--- config.mk ---
export PLATFORM = asap7
export DESIGN_NAME = div_iter_flat
export DESIGN_NICKNAME = d
export VERILOG_FILES = /design/src/rtl/cpu_pkg.sv /design/src/rtl/div_iter_if.sv /design/src/rtl/div_iter_adder.sv /design/src/rtl/div_iter.sv /design/src/flat_wrapper.sv
export SDC_FILE = /design/constraint.sdc
export NUM_CORES = 1
export LEC_CHECK = 0
export ABC_AREA = 1
export BUFFER_PORTS_ARGS = -buffer_cell BUFx2_ASAP7_75t_R
export CORE_UTILIZATION = 35
export CORNER = BC
export DETAILED_ROUTE_END_ITERATION = 10
export HOLD_SLACK_MARGIN = 15.0
export PLACE_DENSITY = 0.63
export SETUP_SLACK_MARGIN = 15.0
export SLEW_MARGIN = 0
export SYNTH_ARGS = -nofsm -noshare
export SYNTH_HDL_FRONTEND = slang
export SYNTH_SLANG_ARGS = --single-unit
--- constraint.sdc ---
# times in ps, capacitances in fF
create_clock -name clk -period 820 [get_ports clk]
set_clock_uncertainty 5 [all_clocks]
set_input_delay 164 -clock clk [delete_from_list [all_inputs] [get_ports clk]]
set_output_delay 164 -clock clk [all_outputs]
set_load 2 [all_outputs]
--- src/rtl/cpu_pkg.sv ---
// Shared execute-stage types and constants for the iterative divider.
// Holds the divider state encoding and the two's-complement helpers it uses.
package cpu_pkg;

   typedef enum logic [2:0] {IDLE, PREP, CALC, FIX, DONE} div_state_t;

   localparam int          DIV_ITER   = 32;
   localparam logic [31:0] DIV_ZERO_Q = 32'hFFFF_FFFF;

   function automatic logic [31:0] neg32(input logic [31:0] v);
      return ~v + 32'd1;
   endfunction

   // Magnitude of v when interpreted as signed; passes v through for unsigned ops.
   function automatic logic [31:0] abs32(input logic [31:0] v, input logic is_sgn);
      return (is_sgn && v[31]) ? neg32(v) : v;
   endfunction

endpackage

--- src/rtl/div_iter_if.sv ---
// Request/response bundle between the decode/execute register, the divider and writeback.
// The pipeline side is the master; the divider is the slave.
interface div_iter_if #(
   parameter int WIDTH = 32
);
   logic             start;
   logic             is_signed;
   logic [WIDTH-1:0] dividend;
   logic [WIDTH-1:0] divisor;
   logic             flush;
   logic             busy;
   logic             done;
   logic [WIDTH-1:0] quotient;
   logic [WIDTH-1:0] remainder;
   logic             div_zero;

   modport master (
      output start, is_signed, dividend, divisor, flush,
      input  busy, done, quotient, remainder, div_zero
   );

   modport slave (
      input  start, is_signed, dividend, divisor, flush,
      output busy, done, quotient, remainder, div_zero
   );
endinterface

--- src/rtl/div_iter_adder.sv ---
// The execute-stage ripple adder, reused by the divider in subtract mode.
// Subtraction is a_i + ~b + 1, so cout_o=1 means no borrow.
module div_iter_adder #(
   parameter int WIDTH = 32
) (
   input  logic [WIDTH-1:0] a_i,
   input  logic [WIDTH-1:0] b_i,
   input  logic             cin_i,
   output logic [WIDTH-1:0] sum_o,
   output logic             cout_o
);

   assign {cout_o, sum_o} = {1'b0, a_i} + {1'b0, b_i} + {{WIDTH{1'b0}}, cin_i};

endmodule

--- src/rtl/div_iter.sv ---
// Multi-cycle radix-2 restoring divider, signed and unsigned, one quotient bit per cycle.
// Only WIDTH=32 / ITER=32 is supported because the shared adder is fixed at 32 bits.
module div_iter
   import cpu_pkg::*;
#(
   parameter int WIDTH = 32,
   parameter int ITER  = DIV_ITER
) (
   input  logic        clk,
   input  logic        rst_n,
   div_iter_if.slave   dif
);

   localparam int               CNT_W = $clog2(ITER) + 1;
   localparam logic [CNT_W-1:0] LAST  = CNT_W'(ITER - 1);

   // Control state and registered outputs
   div_state_t       state_q;
   logic             busy_q;
   logic             done_q;
   logic [WIDTH-1:0] quotient_q;
   logic [WIDTH-1:0] remainder_q;
   logic             div_zero_q;
   logic [CNT_W-1:0] cnt_q;

   // Working datapath (no reset needed: always loaded before use)
   logic [WIDTH-1:0] q_q,     q_d;
   logic [WIDTH-1:0] r_q,     r_d;
   logic [WIDTH-1:0] dvsr_q,  dvsr_d;
   logic [WIDTH-1:0] dvnd_q,  dvnd_d;
   logic             sgn_q,   sgn_d;
   logic             q_neg_q, q_neg_d;
   logic             r_neg_q, r_neg_d;
   logic             dz_q,    dz_d;

   logic [WIDTH-1:0] s_w;
   logic [WIDTH-1:0] t_w;
   logic             cout_w;
   logic             acc_w;

   assign s_w   = {r_q[WIDTH-2:0], q_q[WIDTH-1]};
   // The bit shifted out of R makes S >= 2^32 > divisor, so the trial always fits.
   assign acc_w = r_q[WIDTH-1] | cout_w;

   div_iter_adder #(
      .WIDTH (WIDTH)
   ) u_adder (
      .a_i    (s_w),
      .b_i    (~dvsr_q),
      .cin_i  (1'b1),
      .sum_o  (t_w),
      .cout_o (cout_w)
   );

   always_comb begin
      q_d     = q_q;
      r_d     = r_q;
      dvsr_d  = dvsr_q;
      dvnd_d  = dvnd_q;
      sgn_d   = sgn_q;
      q_neg_d = q_neg_q;
      r_neg_d = r_neg_q;
      dz_d    = dz_q;
      case (state_q)
         IDLE: begin
            if (dif.start) begin
               dvnd_d = dif.dividend;
               dvsr_d = dif.divisor;
               sgn_d  = dif.is_signed;
            end
         end
         PREP: begin
            dz_d = (dvsr_q == '0);
            if (dvsr_q == '0) begin
               q_d     = DIV_ZERO_Q;
               r_d     = dvnd_q;
               q_neg_d = 1'b0;
               r_neg_d = 1'b0;
            end else begin
               q_d     = abs32(dvnd_q, sgn_q);
               r_d     = '0;
               dvsr_d  = abs32(dvsr_q, sgn_q);
               q_neg_d = sgn_q & (dvnd_q[WIDTH-1] ^ dvsr_q[WIDTH-1]);
               r_neg_d = sgn_q & dvnd_q[WIDTH-1];
            end
         end
         CALC: begin
            r_d = acc_w ? t_w : s_w;
            q_d = {q_q[WIDTH-2:0], acc_w};
         end
         FIX: begin
            q_d = q_neg_q ? neg32(q_q) : q_q;
            r_d = r_neg_q ? neg32(r_q) : r_q;
         end
         default: ;
      endcase
   end

   always_ff @(posedge clk) begin
      q_q     <= q_d;
      r_q     <= r_d;
      dvsr_q  <= dvsr_d;
      dvnd_q  <= dvnd_d;
      sgn_q   <= sgn_d;
      q_neg_q <= q_neg_d;
      r_neg_q <= r_neg_d;
      dz_q    <= dz_d;
   end

   // Results are committed only on leaving DONE so a flush anywhere leaves them untouched.
   always_ff @(posedge clk or negedge rst_n) begin
      if (!rst_n) begin
         state_q     <= IDLE;
         busy_q      <= 1'b0;
         done_q      <= 1'b0;
         quotient_q  <= '0;
         remainder_q <= '0;
         div_zero_q  <= 1'b0;
         cnt_q       <= '0;
      end else begin
         done_q <= 1'b0;
         if (dif.flush) begin
            state_q <= IDLE;
            busy_q  <= 1'b0;
         end else begin
            case (state_q)
               IDLE: begin
                  if (dif.start) begin
                     state_q <= PREP;
                     busy_q  <= 1'b1;
                  end
               end
               PREP: begin
                  cnt_q <= '0;
                  if (dvsr_q == '0) begin
                     state_q <= DONE;
                     busy_q  <= 1'b0;
                  end else begin
                     state_q <= CALC;
                  end
               end
               CALC: begin
                  cnt_q <= cnt_q + CNT_W'(1);
                  if (cnt_q == LAST) begin
                     state_q <= FIX;
                  end
               end
               FIX: begin
                  state_q <= DONE;
                  busy_q  <= 1'b0;
               end
               DONE: begin
                  done_q      <= 1'b1;
                  quotient_q  <= q_q;
                  remainder_q <= r_q;
                  div_zero_q  <= dz_q;
                  state_q     <= IDLE;
               end
               default: begin
                  state_q <= IDLE;
                  busy_q  <= 1'b0;
               end
            endcase
         end
      end
   end

   assign dif.busy      = busy_q;
   assign dif.done      = done_q;
   assign dif.quotient  = quotient_q;
   assign dif.remainder = remainder_q;
   assign dif.div_zero  = div_zero_q;

endmodule

--- src/flat_wrapper.sv ---
// flat-port wrapper written by rule: the top's interface ports become plain ports
module div_iter_flat import cpu_pkg::*;
#(
   parameter int WIDTH = 32,
   parameter int ITER  = DIV_ITER
)
  (clk, rst_n, dif_start, dif_is_signed, dif_dividend, dif_divisor, dif_flush, dif_busy, dif_done, dif_quotient, dif_remainder, dif_div_zero);
  div_iter_if #(.WIDTH(WIDTH)) dif_i ();
  input  logic clk;
  input  logic rst_n;
  input wire logic [$bits(dif_i.start)-1:0] dif_start;
  input wire logic [$bits(dif_i.is_signed)-1:0] dif_is_signed;
  input wire logic [$bits(dif_i.dividend)-1:0] dif_dividend;
  input wire logic [$bits(dif_i.divisor)-1:0] dif_divisor;
  input wire logic [$bits(dif_i.flush)-1:0] dif_flush;
  output wire logic [$bits(dif_i.busy)-1:0] dif_busy;
  output wire logic [$bits(dif_i.done)-1:0] dif_done;
  output wire logic [$bits(dif_i.quotient)-1:0] dif_quotient;
  output wire logic [$bits(dif_i.remainder)-1:0] dif_remainder;
  output wire logic [$bits(dif_i.div_zero)-1:0] dif_div_zero;
  assign dif_i.start = dif_start;
  assign dif_i.is_signed = dif_is_signed;
  assign dif_i.dividend = dif_dividend;
  assign dif_i.divisor = dif_divisor;
  assign dif_i.flush = dif_flush;
  assign dif_busy = dif_i.busy;
  assign dif_done = dif_i.done;
  assign dif_quotient = dif_i.quotient;
  assign dif_remainder = dif_i.remainder;
  assign dif_div_zero = dif_i.div_zero;
  div_iter #(.WIDTH(WIDTH), .ITER(ITER)) u_core (.clk(clk), .rst_n(rst_n), .dif(dif_i));
endmodule
* After elaboration in Yosys (flattened, before gate mapping)
Index checks and enable logic that the tools add are counted.
Word-level totals: bits in registers 208, output and inout bits 67, logic and storage cells 85
Operators by class: add/subtract/negate cells 7, eq/ne operators 14, muxes and demuxes 24, bitwise logic cells 9, reductions and logical operators 16
Operators by type and width (number):
- 32-bit two-way mux | 9
- 32-bit one-hot mux with 3 select lines | 2
- 32-bit by 1-bit adder with 32-bit output (second input constant) | 4
- 32-bit inverter | 4
- 32-bit one-hot mux with 2 select lines | 1
- 32-bit by 32-bit adder with 33-bit output | 1
- 33-bit by 1-bit adder with 33-bit output (second input constant) | 1
- 32-bit logical NOT | 1
- 3-bit two-way mux | 4
- 3-bit one-hot mux with 4 select lines | 1
- 6-bit one-hot mux with 2 select lines | 1
- 2-bit AND reduction | 6
- 2-bit by 1-bit inequality test with 1-bit output (second input constant) | 4
- 6-bit by 1-bit adder with 6-bit output (second input constant) | 1
- 3-bit by 2-bit equality test with 1-bit output (second input constant) | 2
- 6-bit by 5-bit equality test with 1-bit output (second input constant) | 1
- 3-bit by 2-bit inequality test with 1-bit output (second input constant) | 2
- 1-bit two-way mux | 5
- 2-bit inequality test (second input constant) | 2
- 4-bit AND reduction | 1
- 2-bit nonzero test | 2
- 3-bit by 1-bit equality test with 1-bit output (second input constant) | 1
- 3-bit equality test (second input constant) | 1
- 3-bit logical NOT | 1
- 10 further kinds | 12

* Logic depth before layout (Yosys ltp)
Gate-level depths: netlist of the first run.
depth in word-level cells 6, depth in mapped cells 17, mapped depth without buffers 15

* By module
From an unflattened synthesis of the first run, not the netlist that was laid out.
Second synthesis, totals: cells, all modules 2110, area, all modules 247.889 µm²
Modules (own cells, without submodules):
- div_iter | instances 1, cells each 1672, area each 202.385 µm²
- div_iter_adder | instances 1, cells each 438, area each 45.504 µm²

* Worst setup path after synthesis of the first run
OpenSTA, ideal clock, no wires.
kind input -> register, start point input port dif_start, end point register u_core.dvsr_q[22], setup time 14.9 ps, arrival time 308.9 ps, required time 800.1 ps, setup slack 491.2 ps, stages on the path 8, path buffers 3, cells stage by stage INVx1 > OR4x1 > BUFx2 > NAND2x1 > BUFx2 > BUFx2 > OAI21x1 > OAI21x1
Between the ends: cells in the longest elaborated chain, start to end 2
RTL lines:
- from (decl) | RTL line flat_wrapper.sv:11 | input wire logic [$bits(dif_i.start)-1:0] dif_start;
- 2-bit inequality test (no line)
- 4-bit AND reduction (no line)
- to (signal assigned) | RTL line div_iter.sv:102 | dvsr_q <= dvsr_d;
- to (decl) | RTL line div_iter.sv:29 | logic [WIDTH-1:0] dvsr_q, dvsr_d;
No other way between the ends. A chain may end at the register's enable or synchronous reset.

* Final worst setup path of the first run
start point register u_core.state_q[2], end point register u_core.r_q[16]
Between the ends: cells in the longest elaborated chain, start to end 3, elaborated cells on any way between the ends 7, those cells by class eq/ne (4); mux (1); reduce/logical (2)
RTL lines:
- from (decl) | RTL line div_iter.sv:18 | div_state_t state_q;
- from (signal assigned) | RTL line div_iter.sv:113 | state_q <= IDLE;
- from (signal assigned) | RTL line div_iter.sv:123 | state_q <= IDLE;
- from (signal assigned) | RTL line div_iter.sv:129 | state_q <= PREP;
- 3-bit by 2-bit equality test with 1-bit output / 3-bit by 1-bit equality test with 1-bit output (equally long branches) | RTL line div_iter.sv:64 | case (state_q)
- 2-bit by 1-bit inequality test with 1-bit output (no line) / 3-bit nonzero test (equally long branches)
- 2-bit AND reduction (no line)
- to (signal assigned) | RTL line div_iter.sv:101 | r_q <= r_d;
- to (decl) | RTL line div_iter.sv:28 | logic [WIDTH-1:0] r_q, r_d;
Several ways; a longest one is shown, not always the timed one.

==> impl_metrics.sql, run 1 <==
INSERT INTO impl_metrics (metric_group, metric, value, unit) VALUES
('detailed_routing', 'dr.pass1.iters', '6', ''),
('setup_path', 'worst_path_largest_cell_delay', '108', 'ps'),
('timing', 'tightestPinTransition', '253.5', 'ps'),
('global_route', 'largest_net_degree_at_the_start_of_global_routing', '67', ''),
('power', 'switching_power_total', '1.734', 'mW'),
('setup_path', 'worstSetupEndpointType', 'flop', ''),
('timing', 'timing_max_transition_violations_final', '0', ''),
('power', 'sw_frac_of_total', '49.79', '%'),
('final_layout', 'insertedDiodeCount', '0', ''),
('yosys', 'yosys_register_bits', '208', ''),
('floorplan', 'num_rows', '99', ''),
('setup_path', 'start_to_end_type_of_the_worst_setup_path', 'reg -> reg', ''),
('floorplan', 'overall_die_width', '28.96', 'um'),
('setup_path', 'cp_data_required_time', '877', 'ps'),
('status', 'result_of_the_run', 'completed', ''),
('yosys', 'synth_ff_type', 'DFFHQNx1_ASAP7_75t_R', ''),
('yosys', 'mean_cell_area_of_the_mapped_netlist', '0.1167', 'um2'),
('cts', 'hold_fix_buffers_cts', '0', ''),
('setup_path', 'critical_path.n_buffers_inverters', '3', ''),
('floorplan', 'die_height', '28.96', 'um'),
('min_path', 'hold_start', 'u_core.q_q[16]', ''),
('detailed_routing', 'avgRoutedWirePerCell', '2.544', 'um'),
('setup_path', 'r2r-end', 'u_core.r_q[16]', ''),
('cts', 'buffer_depth_of_the_longest_clock_path', '3', ''),
('run', 'drv_cap', '0', ''),
('cts', 'post_cts.resized_instances', '0', ''),
('yosys', 'synth_area_leaders', 'DFFHQNx1_ASAP7_75t_R (15%), DFFASRHQNx1_ASAP7_75t_R (11%), NAND2x1_ASAP7_75t_R (9.9%)', ''),
('timing', 'final_critical_path_setup_slack', '379.6', 'ps'),
('cts', 'clock_sink_count', '208', ''),
('min_path', 'number_of_cells_on_the_worst_hold_path', '1', ''),
('floorplan', 'core', '718.8', 'um2'),
('detailed_routing', 'drt-vias-per-instance', '7.383', ''),
('setup_path', 'slowest_cell_on_the_critical_path', 'INVx1_ASAP7_75t_R', ''),
('setup_path', 'path_cells', 'INVx1, NOR2x1, INVx1, NAND2x2, INVx2, AOI22x1, AOI21x1', ''),
('global_route', 'wire_length_of_the_first_global_routing_pass', '9557', 'um'),
('timing', 'slew-limit-headroom', '20.80', '%'),
('yosys', 'synth_cell_area', '254.4', 'um2'),
('final_layout', 'finish.net_count', '2352', ''),
('timing', 'hold_violations', '0', ''),
('timing', 'rsz0062_at_grt', 'no', ''),
('final_layout', 'finalCoreUtilization', '37.58', '%'),
('global_route', 'first_global_vias', '16370', ''),
('power', 'part_of_the_total_power_dissipated_in_sequential_elements', '26.6', '%'),
('yosys', 'synth_seq_area_share', '26.45', '%'),
('timing', 'setup_viol_count_final', '0', ''),
('global_route', 'grt_remaining_overflow', '0', ''),
('setup_path', 'worst-endpoint-arrival', '497', 'ps'),
('final_layout', 'flow.area_growth_from_synthesis', '6.166', '%'),
('global_route', 'gr-usage-all-layers', '9.045', '%'),
('yosys', 'post_synth_top_cells', 'INVx1_ASAP7_75t_R (307), NAND2x1_ASAP7_75t_R (288), NOR2x1_ASAP7_75t_R (184), AOI21x1_ASAP7_75t_R (183), OAI21x1_ASAP7_75t_R (157)', ''),
('detailed_routing', 'dr.first_iter.drc_count', '395', ''),
('cts', 'cts.clk_slew.worst_paths', '15', 'ps'),
('setup_path', 'critPathTopFamily', 'buffers and inverters', ''),
('detailed_routing', 'detail_route.drc_violations', '0', ''),
('final_layout', 'layout.area.seq', '67.30', 'um2'),
('min_path', 'holdCritPathClass', 'reg -> reg', ''),
('yosys', 'distinct_cell_type_count_of_the_synthesized_netlist', '42', ''),
('place', 'placed_wire_length_estimate_after_detailed_placement', '5187', 'um'),
('cts', 'post_cts.repair.setup_buffers', '0', ''),
('detailed_routing', 'routed-via-count', '18740', ''),
('floorplan', 'dieArea', '838.7', 'um2'),
('setup_path', 'crit_path_start_kind', 'flop', ''),
('detailed_routing', 'wirelength_m2', '2784', 'um'),
('min_path', 'min_to', 'u_core.q_q[16]', ''),
('yosys', 'synthArstFlopShare', '36.54', '%'),
('place', 'gpl.final_weighted_congestion', '0.5919', ''),
('timing', 'timing.final.crit_period', '440.4', 'ps'),
('setup_path', 'timing.reg2reg.setup_slack', '380', 'ps'),
('setup_path', 'crit-reg2reg-launch', 'u_core.state_q[2]', ''),
('final_layout', 'filler_cell_count', '3488', ''),
('cts', 'worst_skew_pair.late_latency', '67', 'ps');
[cell usage in the layout (no fill, tap or decap), drive strengths merged]
| cell | count |
|---|---|
| AND2 | 85 |
| BUF | 161 |
| OA211 | 4 |
| NOR3 | 8 |
| NAND2 | 305 |
| OA22 | 5 |
| INV | 323 |
| AO221 | 1 |
| OAI22 | 5 |
| AOI221 | 4 |
| AO21 | 144 |
| NOR2 | 199 |
| OR2 | 6 |
| AOI22 | 12 |
| DFFASRHQN | 76 |
| CKINVDC | 2 |
| TIEHI | 76 |
| AND4 | 7 |
| OA21 | 103 |
| AOI21 | 183 |
| XOR2 | 83 |
| AO32 | 24 |
| AND3 | 99 |
| OR3 | 3 |
| AO22 | 12 |
| OR4 | 10 |
| FA | 1 |
| DFFHQN | 132 |
| NAND3 | 30 |
| OAI21 | 157 |
| XNOR2 | 30 |
[layer usage]
layer  track usage (%)  part of all wire [%]  vias up
M7                   0                     0        -
M6                   0                     0        0
M5              0.8274                   1.5        2
M4               2.145                   9.9       93
M3               17.25                    46     1028
M2               23.86                    43    10480
M1                   -                     -     7134
[worst max-delay path by stage]
stage                                 start                 to  cells after the start
after global placement            dif_start  u_core.dvsr_q[16]                      8
after CTS                 u_core.state_q[1]     u_core.r_q[27]                      8
after detailed placement          dif_start  u_core.dvsr_q[16]                      8
after global routing      u_core.state_q[1]     u_core.r_q[27]                      8
after floorplan                   dif_start  u_core.dvsr_q[22]                      8
final                     u_core.state_q[2]     u_core.r_q[16]                      7
[sequential cells by signal (all words and copies together) (netlist names), 3 cells and up]
signal	flops
u_core.cnt_q	6
u_core.dif.quotient	32
u_core.dif.remainder	32
u_core.dvnd_q	32
u_core.dvsr_q	32
u_core.q_q	32
u_core.r_q	32
u_core.state_q	3
[layout make-up]
class | instances | share of cell area, %
clock inverter | 7 | 0.4156
tap | 248 | 2.677
tie | 76 | 1.231
multi-input combinational | 1520 | 59.80
clock buffer | 17 | 1.808
timing repair buffer | 144 | 3.935
inverter | 318 | 5.220
sequential | 208 | 24.92
[cells by family (layout without fill, tap and decap cells)]
family,count (synthesis),count (layout),synth area share (%)
compound gates,654,654,28.21
xor+xnor,113,113,7.140
fa+ha+maj,1,1,0.08023
buf+inv,451,486,10.06
flops,208,208,26.45
other cells,1,76,0.01719
simple gates,752,752,28.04
[stage by stage]
stage	total power, mW	instances	cell area, um2	hold WS, ps
after global placement	3.132	2514	264.1	33.14
after floorplan	2.900	2255	257.7	31.54
after global routing	3.602	2538	270.1	34.65
after detailed placement	3.150	2514	264.1	33.36
after CTS	3.477	2538	270.1	33.66
final	3.482	2538	270.1	33.23
[power groups by stage]
stage,clock (mW),sequential (mW),combinational [mW]
finish,0.332,0.926,2.22
global route,0.345,0.938,2.32
CTS,0.335,0.924,2.22
detailed placement,0,0.935,2.21
global placement,0,0.932,2.20
floorplan,0,0.767,2.13
(Power assumes the default switching activity.)
==> run 2: changes to the inputs <==
==> constraint.sdc (replaced) <==
# times in ps, capacitances in fF
create_clock -name clk -period 446 [get_ports clk]
set_clock_uncertainty 5 [all_clocks]
set_input_delay 89.2 -clock clk [delete_from_list [all_inputs] [get_ports clk]]
set_output_delay 89.2 -clock clk [all_outputs]
set_load 2 [all_outputs]
==> impl_metrics.sql, run 2 (synthesized netlist as in run 1, its figures left out) <==
INSERT INTO impl_metrics (metric_group, metric, value, unit) VALUES
('setup_path', 'critical_path.max_fanout', '20', ''),
('final_layout', 'layout-drive-gt1-share', '23.66', '%'),
('status', 'result_of_the_run', 'completed', ''),
('min_path', 'holdCritPathClass', 'in -> reg', ''),
('setup_path', 'worst_path_largest_cell_delay', '64', 'ps'),
('global_route', 'grt_remaining_overflow', '0', ''),
('final_layout', 'finish.net_count', '2365', ''),
('floorplan', 'pin_count', '136', ''),
('cts', 'post_cts.resized_instances', '0', ''),
('setup_path', 'cp_data_required_time', '494', 'ps'),
('setup_path', 'slowest_cell_on_the_critical_path', 'DFFHQNx1_ASAP7_75t_R', ''),
('global_route', 'gr-usage-all-layers', '9.206', '%'),
('place', 'gpl.final_weighted_congestion', '0.5951', ''),
('setup_path', 'start_to_end_type_of_the_worst_setup_path', 'reg -> reg', ''),
('global_route', 'largest_net_degree_at_the_start_of_global_routing', '64', ''),
('timing', 'setup_total_negative_slack', '0', 'ps'),
('setup_path', 'crit_path_frequent_cell', 'OAI21x1_ASAP7_75t_R', ''),
('power', 'power-per-cell-area', '23740', 'mW/mm2'),
('cts', 'cts_tree', 'done', ''),
('final_layout', 'final_cell_mix', 'INVx1_ASAP7_75t_R (307), NAND2x1_ASAP7_75t_R (288), NOR2x1_ASAP7_75t_R (184)', ''),
('final_layout', 'flow.area_growth_from_synthesis', '6.636', '%'),
('final_layout', 'post_route_design_area', '271.3', 'um2'),
('timing', 'finalHoldWorstSlack', '32.70', 'ps'),
('final_layout', 'insertedDiodeCount', '0', ''),
('cts', 'clock_sink_count', '208', ''),
('power', 'vdd.ir_drop.worst', '5951', 'uV'),
('timing', 'tightestPinTransition', '193.4', 'ps'),
('run', 'drv_cap', '0', ''),
('cts', 'cts.clk_slew.worst_paths', '15', 'ps'),
('detailed_routing', 'dr.first_iter.drc_count', '355', ''),
('cts', 'cts_root_buf', 'BUFx8_ASAP7_75t_R', ''),
('detailed_routing', 'detail_route.drc_violations', '0', ''),
('final_layout', 'most_common_cell_after_layout_fill_and_taps_aside', 'INVx1_ASAP7_75t_R', ''),
('timing', 'timing_max_transition_violations_final', '0', ''),
('detailed_routing', 'wirelength', '6574', 'um'),
('timing', 'timing.final.crit_period', '376.4', 'ps'),
('floorplan', 'die_height', '28.96', 'um'),
('floorplan', 'core', '718.8', 'um2'),
('global_route', 'wire_length_of_the_first_global_routing_pass', '9732', 'um'),
('place', 'place.detailed.instances', '2527', ''),
('timing', 'setup_viol_count_final', '0', ''),
('timing', 'hold_violations', '0', ''),
('cts', 'h_tree_level_count', '1', ''),
('timing', 'maxClockFrequency', '2.657', 'GHz'),
('place', 'io_buffers', '135', ''),
('detailed_routing', 'routed-via-count', '18830', ''),
('place', 'placed_wire_length_estimate_after_detailed_placement', '5293', 'um'),
('cts', 'cts_buffers', '14', ''),
('cts', 'post_cts.repair.setup_buffers', '0', ''),
('floorplan', 'initial_utilization', '35.39', '%'),
('setup_path', 'crit_path_start_kind', 'flop', ''),
('power', 'p_leak', '161.5', 'nW'),
('final_layout', 'filler_cell_count', '3581', ''),
('cts', 'buffer_depth_of_the_longest_clock_path', '3', ''),
('power', 'fin_total_pwr', '6.441', 'mW'),
('cts', 'worst_skew_pair.late_latency', '65', 'ps'),
('detailed_routing', 'antenna_violating_nets_post_route', '0', ''),
('final_layout', 'fin_cells', '2551', ''),
('setup_path', 'worst-endpoint-arrival', '424', 'ps'),
('place', 'placement.cell_area', '265.4', 'um2'),
('setup_path', 'path_cells', 'INVx1, FAx1, INVx1, NAND2x2, OAI21x1, NAND2x1, AOI21x1, OAI21x1, NAND2x2, BUFx6f, AND2x2, AOI21x1, OAI21x1, NAND2x1', ''),
('setup_path', 'worstSetupEndpointType', 'flop', ''),
('detailed_routing', 'avgRoutedWirePerCell', '2.577', 'um'),
('floorplan', 'overall_die_width', '28.96', 'um'),
('floorplan', 'dieArea', '838.7', 'um2'),
('timing', 'rsz0062_at_grt', 'no', ''),
('timing', 'final_min_period_over_clock_period', '84.40', '%'),
('detailed_routing', 'dr.pass1.iters', '4', ''),
('floorplan', 'num_rows', '99', ''),
('detailed_routing', 'drt-vias-per-instance', '7.380', ''),
('cts', 'hold_fix_buffers_cts', '0', ''),
('timing', 'slew-limit-headroom', '39.55', '%'),
('global_route', 'first_global_vias', '16700', '');
[run 2: worst paths after layout]
path / start / endpoint / slack (ps) / cells after the start
max: u_core.r_q[0] / u_core.r_q[28] / 70 / 14
min: dif_dividend[12] / u_core.dvnd_q[12] / 33 / 2
max reg2reg: u_core.r_q[0] / u_core.r_q[28] / 70 / 14
min reg2reg: u_core.q_q[16] / u_core.q_q[16] / 33 / 1
max in group asynchronous: rst_n / u_core.state_q[0] / 292 / 2
min in group asynchronous: rst_n / u_core.dif.quotient[14] / 48 / 1
[run 2: worst max-delay path: cells and delay by family (launching register included)]
family | cells | cell delay [ps]
buf+inv | 3 | 95
flops | 1 | 64
simple gates | 5 | 96
fa+ha+maj | 1 | 29
compound gates | 5 | 62
[run 2: final cells by class]
class | count | area, um2 | share of cell area (%)
flip-flops and latches | 208 | 67.30 | 24.81
clock buffers | 20 | 5.555 | 2.048
inverters | 318 | 14.10 | 5.197
tie cells | 76 | 3.324 | 1.225
clock inverters | 4 | 0.3937 | 0.1451
multi-input cells | 1520 | 161.5 | 59.53
repair buffers | 157 | 11.88 | 4.380
well taps | 248 | 7.232 | 2.666
[run 2: stage by stage]
stage	worst slack (ps)	utilization (%)
finish	69.58	37.74
CTS	74.71	37.74
floorplan	145.8	-
detailed placement	75.57	36.92
global route	57.28	37.74
global placement	80.89	36.92
[run 2: routing by layer]
layer	GRT usage (%)	routed length, um	share of wire, %	up-vias
M1	-	-	-	7159
M2	24.52	2846	43	10540
M3	17.49	3000	46	1046
M4	1.887	617	9.4	84
M5	0.9709	110	1.7	0
M6	0	0	0	0
M7	0	0	0	-
[run 2: where the power goes]
group | total [mW] | switching [mW] | leakage (nW) | internal, mW
Clock | 0.636 | 0.281 | 5.81 | 0.355
Combinational | 4.10 | 2.39 | 128 | 1.71
Sequential | 1.70 | 0.530 | 27.8 | 1.17
==> run 3: changes to the inputs <==
--- a/config.mk
+++ b/config.mk
@@ -5,7 +5,7 @@
 export SDC_FILE = /design/constraint.sdc
 export NUM_CORES = 1
 export LEC_CHECK = 0
-export ABC_AREA = 1
+export ABC_AREA = 0
 export BUFFER_PORTS_ARGS = -buffer_cell BUFx2_ASAP7_75t_R
 export CORE_UTILIZATION = 35
 export CORNER = BC
==> constraint.sdc (replaced) <==
# times in ps, capacitances in fF
create_clock -name clk -period 364 [get_ports clk]
set_clock_uncertainty 5 [all_clocks]
set_input_delay 72.8 -clock clk [delete_from_list [all_inputs] [get_ports clk]]
set_output_delay 72.8 -clock clk [all_outputs]
set_load 2 [all_outputs]
==> impl_metrics.sql, run 3 <==
INSERT INTO impl_metrics (metric_group, metric, value, unit) VALUES
('min_path', 'holdCritPathClass', 'in -> reg', ''),
('timing', 'timing.final.crit_period', '340.0', 'ps'),
('setup_path', 'crit_path_start_kind', 'flop', ''),
('yosys', 'synth-warning-count', '1', ''),
('detailed_routing', 'antenna_violating_nets_post_route', '0', ''),
('setup_path', 'timing.reg2reg.setup_slack', '24', 'ps'),
('timing', 'final_critical_path_setup_slack', '23.97', 'ps'),
('yosys', 'synthCells', '1751', ''),
('timing', 'timing_max_transition_violations_final', '0', ''),
('global_route', 'largest_net_degree_at_the_start_of_global_routing', '57', ''),
('timing', 'setup_viol_count_final', '0', ''),
('power', 'p_clk_share', '13.1', '%'),
('power', 'power.share.combinational', '56.2', '%'),
('yosys', 'synth_seq_area_share', '30.43', '%'),
('setup_path', 'worst-endpoint-arrival', '388', 'ps'),
('yosys', 'synth_comb_area_leader', 'compound AO/OA/AOI/OAI gates', ''),
('setup_path', 'worstSetupEndpointType', 'flop', ''),
('yosys', 'synth_compound_gate_area_share', '29.96', '%'),
('timing', 'hold_violations', '0', ''),
('global_route', 'grt_remaining_overflow', '0', ''),
('cts', 'cts_root_buf', 'BUFx8_ASAP7_75t_R', ''),
('yosys', 'synth_area_leader_cell', 'DFFHQNx1_ASAP7_75t_R', ''),
('detailed_routing', 'routed-via-count', '16800', ''),
('setup_path', 'critical_path.max_fanout', '17', ''),
('timing', 'setup_total_negative_slack', '0', 'ps'),
('power', 'fin_total_pwr', '5.450', 'mW'),
('power', 'cellInternalPower', '3.323', 'mW'),
('detailed_routing', 'dr.pass1.iters', '4', ''),
('yosys', 'synth_top_cell_area_share', '17.40', '%'),
('timing', 'maxClockFrequency', '2.941', 'GHz'),
('setup_path', 'worstSetupStartpoint', 'u_core.dvsr_q[1]', ''),
('yosys', 'synth_xor_area_share', '9.723', '%'),
('floorplan', 'dieArea', '736.5', 'um2'),
('setup_path', 'start_to_end_type_of_the_worst_setup_path', 'reg -> reg', ''),
('detailed_routing', 'dr.first_iter.drc_count', '477', ''),
('cts', 'h_tree_level_count', '1', ''),
('detailed_routing', 'wirelength', '5470', 'um'),
('power', 'sw_frac_of_total', '39.03', '%'),
('cts', 'cts_buffers', '14', ''),
('power', 'switching_power_total', '2.127', 'mW'),
('floorplan', 'die_height', '27.14', 'um'),
('setup_path', 'r2r-end', 'u_core.r_q[29]', ''),
('power', 'power-per-cell-area', '22150', 'mW/mm2'),
('final_layout', 'insertedDiodeCount', '0', ''),
('status', 'result_of_the_run', 'completed', ''),
('detailed_routing', 'drt-vias-per-instance', '7.682', ''),
('cts', 'cts_tree', 'done', ''),
('place', 'gpl.final_weighted_congestion', '0.5803', ''),
('cts', 'worst_skew_pair.late_latency', '65', 'ps'),
('yosys', 'mean_cell_area_of_the_mapped_netlist', '0.1263', 'um2'),
('place', 'dpl_worst_slack', '20.30', 'ps'),
('yosys', 'synth_cell_area', '221.2', 'um2'),
('yosys', 'simple_gate_portion_of_the_synthesized_area', '20.55', '%'),
('detailed_routing', 'avgRoutedWirePerCell', '2.501', 'um'),
('global_route', 'first_global_vias', '15180', ''),
('setup_path', 'crit-reg2reg-launch', 'u_core.dvsr_q[1]', ''),
('power', 'vdd.ir_drop.worst', '5477', 'uV'),
('yosys', 'synth_area_leaders', 'DFFHQNx1_ASAP7_75t_R (17%), DFFASRHQNx1_ASAP7_75t_R (13%), XNOR2x2_ASAP7_75t_R (8.7%)', ''),
('floorplan', 'num_rows', '92', ''),
('setup_path', 'critPathCapture', 'u_core.r_q[29]', ''),
('power', 'part_of_the_total_power_dissipated_in_sequential_elements', '30.7', '%'),
('power', 'p_leak', '152.1', 'nW'),
('place', 'placed_wire_length_estimate_after_detailed_placement', '4194', 'um'),
('final_layout', 'flow.area_growth_from_synthesis', '11.24', '%'),
('final_layout', 'most_common_cell_after_layout_fill_and_taps_aside', 'BUFx2_ASAP7_75t_R', ''),
('yosys', 'post_synth_top_cells', 'AO21x1_ASAP7_75t_R (172), INVx1_ASAP7_75t_R (172), OA21x2_ASAP7_75t_R (140), BUFx2_ASAP7_75t_R (133), DFFHQNx1_ASAP7_75t_R (132)', ''),
('setup_path', 'cp_data_required_time', '412', 'ps'),
('timing', 'slew-limit-headroom', '54.20', '%'),
('final_layout', 'finish.net_count', '2018', ''),
('floorplan', 'initial_utilization', '35.46', '%'),
('global_route', 'gr-usage-all-layers', '8.711', '%'),
('floorplan', 'pin_count', '136', ''),
('yosys', 'synthArstFlopShare', '36.54', '%'),
('timing', 'rsz0062_at_grt', 'no', ''),
('detailed_routing', 'detail_route.drc_violations', '0', ''),
('final_layout', 'filler_cell_count', '2995', ''),
('yosys', 'yosys_register_bits', '208', ''),
('floorplan', 'overall_die_width', '27.14', 'um'),
('global_route', 'wire_length_of_the_first_global_routing_pass', '8256', 'um'),
('run', 'drv_cap', '0', ''),
('cts', 'buffer_depth_of_the_longest_clock_path', '3', ''),
('cts', 'clock_sink_count', '208', ''),
('place', 'io_buffers', '135', ''),
('final_layout', 'final_cell_mix', 'BUFx2_ASAP7_75t_R (173), AO21x1_ASAP7_75t_R (172), INVx1_ASAP7_75t_R (171)', ''),
('yosys', 'distinct_cell_type_count_of_the_synthesized_netlist', '51', ''),
('cts', 'cts.clk_slew.worst_paths', '14', 'ps'),
('floorplan', 'core', '623.7', 'um2'),
('timing', 'final_min_period_over_clock_period', '93.41', '%'),
('yosys', 'synth_ff_type', 'DFFHQNx1_ASAP7_75t_R', ''),
('yosys', 'synthAdderAreaFrac', '0.7449', '%'),
('timing', 'tightestPinTransition', '146.6', 'ps'),
('final_layout', 'layout-drive-gt1-share', '40.54', '%'),
('setup_path', 'r2r_cells', '12', '');
==> run 3: cell types whose count changed after synthesis, sizes merged, moves of 37 or more <==
cell and delta:
NAND2 -193, AOI21 -151, INV -146, NOR2 -143, OAI21 -115, XNOR2 +91, XOR2 -70, OR3 +43
OA21 +37
==> run 3: power groups by stage <==
stage               clock, mW  sequential, mW  combinational [mW]
floorplan                   0            1.49                2.83
global placement            0            1.69                3.01
detailed placement          0            1.70                3.03
CTS                     0.724            1.67                3.05
global route            0.749            1.70                3.17
finish                  0.715            1.67                3.06
==> run 3: cell type report <==
type	instances	area [um2]	share of cell area, %
inverters	172	7.538	3.064
repair buffers	256	20.59	8.367
multi-input cells	1220	135.0	54.87
well taps	231	6.736	2.738
tie cells	76	3.324	1.351
flip-flops and latches	208	67.32	27.36
clock inverters	7	0.8456	0.3437
clock buffers	17	4.680	1.902
==> run 3: timing repair <==
item | CTS | global route
setup buffers | 0 | 1
hold endpoints to repair | 32 | 5
gates resized for setup | 1 | 2
endpoints found under the setup margin | 6 | 7
pin swaps | 0 | 2
hold buffers | 32 | 5
==> run 3: kinds of logic (layout without fill, tap and decap cells) <==
logic type / Yosys count / count (layout)
AOI/OAI and AO/OA: 580 / 580
xor gates and xnor gates: 134 / 134
adders and majority gates: 12 / 12
buffers and inverters: 322 / 452
DFF: 208 / 208
other: 1 / 76
and+or+nand+nor: 494 / 494
==> run 3: how the worst min path moves through the flow <==
| stage | from | cells after the start | slack, ps | endpoint |
|---|---|---|---|---|
| 2_1_floorplan | u_core.r_neg_q | 1 | 29 | u_core.r_neg_q |
| 3_3_place_gp | u_core.r_neg_q | 1 | 29 | u_core.r_neg_q |
| 3_5_place_dp | u_core.r_neg_q | 1 | 30 | u_core.r_neg_q |
| 4_1_cts | dif_dividend[21] | 2 | 15 | u_core.dvnd_q[21] |
| 5_1_grt | dif_dividend[8] | 2 | 15 | u_core.dvnd_q[8] |
| 6_report | dif_dividend[9] | 2 | 17 | u_core.dvnd_q[9] |
==> run 3: worst max-delay path: stages (launching register included) <==
cell	delay, ps
DFFHQNx2_ASAP7_75t_R	56
FAx1_ASAP7_75t_R	38
NOR2x1_ASAP7_75t_R	16
MAJx2_ASAP7_75t_R	24
OA211x2_ASAP7_75t_R	26
AO21x1_ASAP7_75t_R	19
AO21x1_ASAP7_75t_R	20
AO211x2_ASAP7_75t_R	26
BUFx6f_ASAP7_75t_R	21
OR3x1_ASAP7_75t_R	22
OA211x2_ASAP7_75t_R	28
OAI21x1_ASAP7_75t_R	6
OA21x2_ASAP7_75t_R	17
==> run 3: through the flow <==
stage / instance area [um2] / hold slack [ps] / util [%] / instances
finish: 246.0 / 17.36 / 39.45 / 2187
CTS: 245.6 / 15.01 / 39.37 / 2181
global route: 246.0 / 15.01 / 39.45 / 2187
floorplan: 224.5 / 28.66 / - / 1826
detailed placement: 237.6 / 29.99 / 38.10 / 2125
global placement: 237.6 / 29.29 / 38.10 / 2125
==> run 3: per-layer routing <==
| metal | part of all wire [%] | wire length [um] | global-route usage [%] | up-vias |
|---|---|---|---|---|
| M7 | 0 | 0 | 0 | - |
| M6 | 0 | 0 | 0 | 0 |
| M5 | 2.8 | 151 | 1.564 | 0 |
| M4 | 8.1 | 442 | 1.673 | 135 |
| M3 | 48 | 2650 | 17.88 | 930 |
| M2 | 41 | 2225 | 21.10 | 9364 |
| M1 | - | - | - | 6372 |
